### src/rtl/axil_rd_arbiter.sv
// Round-robin arbiter that funnels NUM_REQ read requesters onto one AXI4-Lite
// read master port, with at most one transaction outstanding.
module axil_rd_arbiter #(
  parameter int NUM_REQ    = 4,
  parameter int ADDR_WIDTH = 32,
  parameter int DATA_WIDTH = 32,
  parameter int ID_WIDTH   = $clog2(NUM_REQ)
) (
  input  logic                          clk,
  input  logic                          rst,
  input  logic [NUM_REQ-1:0]            req_valid,
  input  logic [NUM_REQ*ADDR_WIDTH-1:0] req_addr,
  output logic [NUM_REQ-1:0]            req_ready,
  output logic                          resp_valid,
  output logic [ID_WIDTH-1:0]           resp_id,
  output logic [DATA_WIDTH-1:0]         resp_data,
  output logic                          resp_err,
  output logic [ADDR_WIDTH-1:0]         ARADDR,
  output logic                          ARVALID,
  input  logic                          ARREADY,
  input  logic [DATA_WIDTH-1:0]         RDATA,
  input  logic [1:0]                    RRESP,
  input  logic                          RVALID,
  output logic                          RREADY,
  output logic                          busy
);

  typedef enum logic [1:0] {
    IDLE = 2'd0,
    ADDR = 2'd1,
    DATA = 2'd2,
    RESP = 2'd3
  } state_t;

  state_t state, state_nxt;

  logic [ID_WIDTH-1:0]   last_grant;
  logic [ID_WIDTH-1:0]   id_q;

  logic [NUM_REQ-1:0]    grant_hi, grant_lo, grant;
  logic [ID_WIDTH-1:0]   win_hi, win_lo, win_id;
  logic [ADDR_WIDTH-1:0] addr_hi, addr_lo, win_addr;
  logic                  accept;

  // Round-robin search split into two passes: requesters above last_grant
  // take priority over those at or below it, which gives the wrap-around order
  // without modulo arithmetic and never touches an index >= NUM_REQ.
  always_comb begin
    grant_hi = '0;
    grant_lo = '0;
    win_hi   = '0;
    win_lo   = '0;
    addr_hi  = '0;
    addr_lo  = '0;
    for (int unsigned i = 0; i < NUM_REQ; i++) begin
      if (req_valid[i]) begin
        if (i > 32'(last_grant)) begin
          if (grant_hi == '0) begin
            grant_hi[i] = 1'b1;
            win_hi      = ID_WIDTH'(i);
            addr_hi     = req_addr[i*ADDR_WIDTH +: ADDR_WIDTH];
          end
        end else if (grant_lo == '0) begin
          grant_lo[i] = 1'b1;
          win_lo      = ID_WIDTH'(i);
          addr_lo     = req_addr[i*ADDR_WIDTH +: ADDR_WIDTH];
        end
      end
    end
    if (grant_hi != '0) begin
      grant    = grant_hi;
      win_id   = win_hi;
      win_addr = addr_hi;
    end else begin
      grant    = grant_lo;
      win_id   = win_lo;
      win_addr = addr_lo;
    end
  end

  // Gating with rst keeps req_ready low while reset is asserted even if
  // requesters are already driving req_valid.
  assign req_ready = (state == IDLE && rst) ? grant : '0;
  assign accept    = (req_ready != '0);

  always_ff @(posedge clk or negedge rst) begin
    if (!rst) begin
      state      <= IDLE;
      last_grant <= ID_WIDTH'(NUM_REQ - 1);
      id_q       <= '0;
      ARADDR     <= '0;
      resp_id    <= '0;
      resp_data  <= '0;
      resp_err   <= '0;
    end else begin
      state <= state_nxt;
      if (accept) begin
        last_grant <= win_id;
        id_q       <= win_id;
        ARADDR     <= win_addr;
      end
      if (state == DATA && RVALID) begin
        resp_id   <= id_q;
        resp_data <= RDATA;
        resp_err  <= (RRESP != 2'b00);
      end
    end
  end

  always_comb begin
    state_nxt  = state;
    ARVALID    = 1'b0;
    RREADY     = 1'b0;
    resp_valid = 1'b0;
    busy       = 1'b1;
    unique case (state)
      IDLE: begin
        busy = 1'b0;
        if (accept) state_nxt = ADDR;
      end
      ADDR: begin
        ARVALID = 1'b1;
        if (ARREADY) state_nxt = DATA;
      end
      DATA: begin
        RREADY = 1'b1;
        if (RVALID) state_nxt = RESP;
      end
      RESP: begin
        resp_valid = 1'b1;
        state_nxt  = IDLE;
      end
    endcase
  end

endmodule

### config.mk
export PLATFORM = ihp-sg13g2
export DESIGN_NAME = axil_rd_arbiter
export DESIGN_NICKNAME = d
export VERILOG_FILES = /design/src/rtl/axil_rd_arbiter.sv
export SDC_FILE = /design/constraint.sdc
export NUM_CORES = 1
export LEC_CHECK = 0
export BUFFER_PORTS_ARGS = -buffer_cell sg13g2_buf_2
export CAP_MARGIN = 30
export CORE_AREA = 25 25 151 178
export DETAILED_ROUTE_END_ITERATION = 6
export DIE_AREA = 0 0 176 203
export PLACE_DENSITY = 0.94
export SLEW_MARGIN = 20
export SYNTH_ARGS = -nofsm -noshare
export SYNTH_HDL_FRONTEND = slang
export SYNTH_SLANG_ARGS = --single-unit
### constraint.sdc
create_clock -name clk -period 1.34 [get_ports clk]
set_input_delay 0.134 -clock clk [delete_from_list [all_inputs] [get_ports clk]]
set_output_delay 0.134 -clock clk [all_outputs]
set_load 0.1 [all_outputs]
# Word level (Yosys, flattened, before mapping)
# Cells that the tools add are included.
# op_classes
muxes	65
n_lt_le_gt_ge	3
n_reduce_logical	10
eq_ne	6
# op_table
operator	n
$mux W32	19
$mux W2	16
$mux W1	27
$mux W4	2
$pmux W2 S4	1
$logic_not A2 Y1	3
$ne A2 B2 Y1 const B	3
$eq A2 B2 Y1 const B	2
$gt A2 B2 Y1 const A	2
$reduce_bool A4 Y1	1
$logic_not A3 Y1	1
$reduce_and A3 Y1	1
$reduce_bool A3 Y1	1
$eq A2 B1 Y1 const B	1
$gt A1 B2 Y1 const A	1
$logic_and A1 B1 Y1	2
$reduce_bool A2 Y1	1
# word_totals
in_bits	170
ff_bits	73
output_inout_bits	75
wordCells	91

# Longest topological paths before layout
# Gate-level depths: netlist (run 1).
# logic_depth
ltp_word	17
depth_mapped	10
ltp_nobuf	6

# Worst setup path before layout (run 1)
# Ideal clock, no wire load.
# synth_path
kind	reg2out
startpoint	reg last_grant[1]
endpoint	out req_ready[2]
path_stages_with_launch	6
arrival_time_ns	1.529
required_ns	1.206
n_path_buf	3
slack_ns	-0.323
cell_sequence	dfrbpq_1 > buf_8 > buf_4 > buf_1 > o21ai_1 > nor3_1
# synth_between
elab_chain_cells	13
# synth_rtl
element	line	text
from (decl)	37	logic [ID_WIDTH-1:0] last_grant;
from (signal assigned)	89	last_grant <= ID_WIDTH'(NUM_REQ - 1);
from (signal assigned)	98	last_grant <= win_id;
$gt A1 B2 Y1	57	if (i > 32'(last_grant)) begin
$mux W1	57	
$mux W1	56	if (req_valid[i]) begin
$mux W1	58	if (grant_hi == '0) begin
$mux W1	57	
$mux W1	56	
$logic_not A2 Y1	58	
$mux W1	58	
$mux W1	57	
$mux W1	56	
$reduce_bool A3 Y1	70	if (grant_hi != '0) begin
$mux W4 *	70	
$mux W4 *	83	assign req_ready = (state == IDLE && rst) ? grant : '0;
to (decl)	13	output logic [NUM_REQ-1:0] req_ready,
# Every way passes the cells marked *; elsewhere a longest branch is shown, timed or not.

# Worst setup path after layout (run 1)
# layout_path
startpoint	reg last_grant[1]
endpoint	out req_ready[0]
# layout_between
elab_chain_cells	13
# layout_rtl
element	line
$gt A1 B2 Y1	57
$mux W1	57
$mux W1	56
$mux W1	58
$mux W1	57
$mux W1	56
$logic_not A2 Y1	58
$mux W1	58
$mux W1	57
$mux W1	56
$reduce_bool A3 Y1 *	70
$mux W4 *	70
$mux W4 *	83
# Marked as above.

==> results of run 1 <==
[sequential cells by signal, summed over array words and instances (netlist names)]
| name | flops |
|---|---|
| resp_id | 2 |
| resp_data | 32 |
| state | 2 |
| resp_err | 1 |
| last_grant | 2 |
| ARADDR | 32 |
| id_q | 2 |
[layout make-up]
type | count | area, sq um
clock buffer | 17 | 749.3
clock inverter | 7 | 38.10
fill | 880 | 5915
inverter | 41 | 225.0
multi-input combinational | 474 | 4824
sequential | 73 | 3580
timing repair buffer | 370 | 3611
[synth_stat cells]
master	count	area, sq um
buf_1	12	87.09
buf_4	16	232.2
a21oi_2	1	14.52
a221oi_1	1	14.52
nor2b_1	3	27.22
buf_2	26	235.9
nor4_1	2	21.77
nand3_1	64	580.6
and2_1	4	36.29
nor2_2	3	32.66
nor3_1	2	18.14
dfrbpq_1	73	3576
nor2_1	5	36.29
a21oi_1	8	72.58
buf_8	12	283.0
nand2_2	1	10.89
nand4_1	1	10.89
a21o_1	2	25.40
inv_1	40	217.7
nand2b_2	1	14.52
nand2b_1	2	18.14
a22oi_1	34	368.9
inv_2	1	7.258
and3_1	2	25.40
o21ai_1	168	1524
mux2_1	65	1179
nand2_1	105	762.0
[cells in the final DEF, fill, tap and decap left out]
| master | n |
|---|---|
| nand3_1 | 64 |
| dfrbpq_1 | 71 |
| nand4_1 | 1 |
| nand2b_2 | 1 |
| dfrbpq_2 | 2 |
| and2_2 | 1 |
| a21o_1 | 2 |
| and2_1 | 3 |
| and3_2 | 2 |
| nor2_2 | 4 |
| nand2b_1 | 2 |
| o21ai_1 | 168 |
| nor2b_1 | 2 |
| buf_4 | 8 |
| nor2b_2 | 1 |
| inv_1 | 47 |
| buf_2 | 259 |
| a22oi_1 | 34 |
| nand2_1 | 103 |
| nand2_2 | 3 |
| nor3_2 | 1 |
| a21oi_2 | 2 |
| buf_16 | 20 |
| inv_2 | 1 |
| nor4_1 | 2 |
| a21oi_1 | 7 |
| buf_1 | 84 |
| nor3_1 | 1 |
| nor2_1 | 4 |
| buf_8 | 16 |
| mux2_1 | 65 |
| a221oi_1 | 1 |
[where the power goes]
part / switching [mW] / internal [mW]
Clock: 0.753 / 1.80
Sequential: 0.389 / 4.42
Combinational: 5.51 / 2.27
[how the worst max path moves through the flow]
stage / cells past startpoint / start / endpoint / slack, ns
3_3_place_gp: 9 / last_grant[1] / ARADDR[8] / 0.05
6_report: 7 / last_grant[1] / req_ready[0] / 0.04
4_1_cts: 5 / state[0] / req_ready[2] / 0.007
3_5_place_dp: 8 / last_grant[1] / ARADDR[23] / 0.01
5_1_grt: 7 / last_grant[1] / req_ready[0] / -0.02
2_1_floorplan: 5 / state[1] / resp_data[0] / 0.05
[kinds of logic (layout without fill, tap and decap cells)]
group	Yosys count	count (layout)	share of synthesized area
AO/OA/AOI/OAI	214	214	0.2141
buffers and inverters	107	435	0.1127
flip-flops	73	73	0.3791
multiplexers	65	65	0.1250
AND/OR/NAND/NOR	195	195	0.1691
[per-layer routing]
layer	up-vias	track usage	routed length (um)
Metal3	364	0.1636	12920
Metal1	2986	-	-
Metal4	8	0.01581	2751
Metal5	-	0	18
Metal2	2704	0.2675	14290
[repair_timing]
item,in CTS,in global routing
resized for setup,9,10
pin swaps,1,6
endpoints found under the setup margin,7,26
setup buffers,1,10
==> impl_metrics.toml, run 1 <==
[yosys]
yosysSeqAreaShare = 0.3791
syn_area_sq_um = 9435
synth.net_count = 824
ys_seq_elements = 73
synthCells = 654
synth_cell_types = 27
ys_warn_count = 1
synth_area_per_cell_sq_um = 14.43

[finish]
drive_gt1_frac = 0.3269
finalNonFillerCells = 982
final_util = 0.6877
area_growth_pct = 38.08
postLayoutCellArea_sq_um = 13030
finalNetCount = 1147
antenna_cells = 0

[sta]
setup_viol = 0
fmax_ghz = 0.7712
skew_ns = 0.004917
setup_tns_ns = 0
whs_ns = 0.03866
rsz0062_at_grt = "yes"
slew_violations = 0
min_period_over_period = 0.9676
drv_fanout = 1
period_needed_ns = 1.297
final_hold_viol_count = 0
slew_headroom = 0.8921
worst_slew_pin_slew_ns = 0.2705
layout_setup_ws_ns = 0.04338

[worst_setup_path]
worstPathCellList = "buf_8 > nand2_2 > nand2_2 > a21oi_2 > buf_8 > and3_2 > buf_16"
r2r-start = "last_grant[1]"
crit_family = "buffers and inverters"
cpPeakStageDelay_ns = 0.22
crit_fanout = 6
critPathCaptureType = "primary output"
start_kind = "flop"
critPathRequiredTime_ns = 1.21
r2r_setup_slack_ns = 0.07
cp.buffers_inverters = 3
r2r_cells = 9
crit_type = "flop to primary output"
r2r_end = "ARADDR[10]"
arrival_ns = 1.16
cpMaxStageDelayCell = "dfrbpq_2"

[place]
portBuffers = 244
routabilityCongestion = 0.6186
dpl-instance-area_sq_um = 12070
place_ws_ns = 0.01011
dp_hpwl_mm = 24.10
placed_cells = 947

[floorplanning]
dieArea_sq_um = 35730
io_pins = 245
start_util = 0.4981
die_h_um = 203
die_w_um = 176
fp.coreArea_sq_um = 18940
rows = 40
taps = 0

[power_and_ir_drop]
peakVddDrop_v = 0.01748
p_total_mw = 15.15
cellPowerDensity_nw_per_um2 = 1163
leakagePower_nw = 489.6

[min_path]
hp-class = "input pin to flop"
min_from = "ARREADY"
whs_path_depth = 2
min_to = "state[1]"

[global_route]
overflow = 0
antenna_found_initial = 0
grt_max_degree = 17
grt_pass1_vias = 5901
grt_pass1_wl_mm = 43.39
grt_use_total = 0.1086

[clock_network]
numCtsBuffers = 17
cts.clk_slew.worst_paths_ns = 0.03
htreeDepth = 4
cts_root_buffer = "buf_8"
cts_buffer_depth = 2
cts_tree = "built"
clock-sinks = 73
clkLatencyLatePin_ns = 0.29
cts_hold_buf = 0

[routing]
vias = 6062
detail-route-antenna-nets = 0
wirelength_mm = 29.97
post_drt_wl_per_cell_um = 30.52
drc = 0
drt_pre_antenna_iters = 5
drt-vias-per-instance = 6.173
drt-initial-drc-count = 607

[job]
drv_cap = 0

[status]
failed_checks = "max-fanout violations"
status = "finished, violations left"
Note: power is estimated with default switching activity, not from simulation.
==> run 2, diff against run 1 <==
==> constraint.sdc (replaced) <==
create_clock -name clk -period 1.34 [get_ports clk]
set_input_delay 0.067 -clock clk [delete_from_list [all_inputs] [get_ports clk]]
set_output_delay 0.067 -clock clk [all_outputs]
set_load 0.1 [all_outputs]
==> impl_metrics.toml, run 2 (same netlist as run 1, synthesis figures left out) <==
[routing]
post_drt_wl_per_cell_um = 31.78
drc = 0
wirelength_mm = 32.01
drt-vias-per-instance = 6.245
drt_pre_antenna_iters = 4
vias = 6289
drt-initial-drc-count = 606
detail-route-antenna-nets = 0

[sta]
slew_violations = 0
skew_ns = 0.002949
drv_fanout = 1
fmax_ghz = 0.7755
worst_slew_pin_slew_ns = 0.2745
setup_viol = 0
final_hold_viol_count = 0
min_period_over_period = 0.9624
slew_headroom = 0.8905
period_needed_ns = 1.290
rsz0062_at_grt = "yes"

[finish]
register_area_sq_um = 3578
finalNonFillerCells = 1007
multi_input_area_sq_um = 4815
finalNetCount = 1172
largest_registers = "ARADDR: 32 flops, resp_data: 32 flops"
drive_gt1_frac = 0.3138
postLayoutCellArea_sq_um = 13430
area_growth_pct = 42.31
final_util = 0.7088
fill_cells = 843
layout_common_cells = "264 x buf_2, 168 x o21ai_1, 105 x nand2_1"
antenna_cells = 0
layout_commonest_cell = "buf_2"

[clock_network]
clock-sinks = 73
cts_root_buffer = "buf_8"
numCtsBuffers = 17
htreeDepth = 4
cts.clk_slew.worst_paths_ns = 0.03
cts_buffer_depth = 2
clkLatencyLatePin_ns = 0.30
cts_tree = "built"

[floorplanning]
io_pins = 245
dieArea_sq_um = 35730
rows = 40
fp.coreArea_sq_um = 18940
start_util = 0.4981
die_w_um = 176
die_h_um = 203
taps = 0

[worst_setup_path]
cpPeakStageDelay_ns = 0.23
critPathCaptureType = "primary output"
arrival_ns = 1.22
start_kind = "flop"
worstPathCellList = "and2_2 > buf_4 > buf_2 > o21ai_1 > a21oi_2 > buf_16"
cpMaxStageDelayCell = "dfrbpq_1"
crit_type = "flop to primary output"
crit_fanout = 8
critPathRequiredTime_ns = 1.27

[power_and_ir_drop]
p_int_mw = 8.437
seqPwrFrac = 0.319
combPwrFrac = 0.512
clkPwrFrac = 0.170
leakagePower_nw = 472.7
p_total_mw = 15.18
peakVddDrop_v = 0.03497
cellPowerDensity_nw_per_um2 = 1131
sw_frac_of_total = 0.4442
switchingPower_mw = 6.745

[place]
dp_hpwl_mm = 24.11
placed_cells = 940
routabilityCongestion = 0.6184
dpl-instance-area_sq_um = 11970
portBuffers = 244

[global_route]
grt_max_degree = 17
grt_use_total = 0.1159
overflow = 0
grt_pass1_vias = 5951
grt_pass1_wl_mm = 45.68
antenna_found_initial = 0

[job]
drv_cap = 0

[status]
failed_checks = "max-fanout violations"
status = "finished, violations left"

[min_path]
hp-class = "input pin to asynchronous set/reset pin"
-- run 2: cell count changes in the layout (fill, tap and decap cells not counted), moves of 2 or more --
cell	before	now
dlygate4sd3_1	0	35
buf_1	84	75
buf_8	16	10
buf_2	259	264
nand2_1	103	105
nand2_2	3	1
-- run 2: stage by stage --
stage	hold WS (ns)	setup slack (ns)	TNS, ns
2_1_floorplan	0.1640	0.05248	0
3_3_place_gp	0.2551	0.07409	0
3_5_place_dp	0.2650	0.004776	0
4_1_cts	0.04266	0.01221	0
5_1_grt	0.04578	-0.003484	-0.003484
6_report	0.04020	0.05044	0
-- run 2: critical path, delay by kind of cell, from the launching register on --
| kind | cells | cell delay, ns |
|---|---|---|
| and+or+nand+nor | 1 | 0.16 |
| DFF | 1 | 0.23 |
| AOI/OAI and AO/OA | 2 | 0.19 |
| buffers and inverters | 3 | 0.35 |
-- run 2: power by group through the flow --
stage	logic, mW	clock network [mW]	registers (mW)
after detailed placement	7.53	0	4.80
after floorplan	2.53	0	8.00
after global routing	8.12	2.69	4.92
after global placement	7.45	0	4.76
after CTS	7.66	2.59	4.81
final	7.77	2.57	4.84
-- run 2: layout make-up --
cell class,instances,area share
Clock buffer,17,0.05581
Inverter,41,0.01676
Multi-Input combinational cell,474,0.3586
Clock inverter,7,0.002838
Sequential cell,73,0.2665
Timing Repair Buffer,395,0.2995
-- run 2: layer usage --
metal / vias up / GRT usage / wire length [um] / part of all wire
Metal1: 3037 / - / - / -
Metal2: 2877 / 0.2960 / 16080 / 0.50
Metal3: 369 / 0.1733 / 13620 / 0.43
Metal4: 6 / 0.008028 / 2264 / 0.071
Metal5: - / 0 / 36 / 0.0011
-- run 2: final timing paths --
| check | from | endpoint | slack (ns) | cells after the start |
|---|---|---|---|---|
| max in group asynchronous | rst | resp_data[10] | 0.60 | 4 |
| setup / recovery | last_grant[0] | req_ready[1] | 0.05 | 6 |
| setup reg to reg | last_grant[1] | ARADDR[11] | 0.08 | 8 |
| min in group clk | req_addr[121] | ARADDR[25] | 0.12 | 4 |
| hold / removal | rst | ARADDR[1] | 0.04 | 1 |
| hold reg to reg | resp_id[0] | resp_id[0] | 0.29 | 2 |
-- run 2: what timing repair did --
action | in CTS | in global routing
setup buffers | 0 | 8
hold buffers | 35 | 0
cloned | 0 | 0
setup endpoints to repair | 3 | 16
gates resized for setup | 4 | 11
endpoints found under the hold margin | 35 | 0
pin swaps | 0 | 5
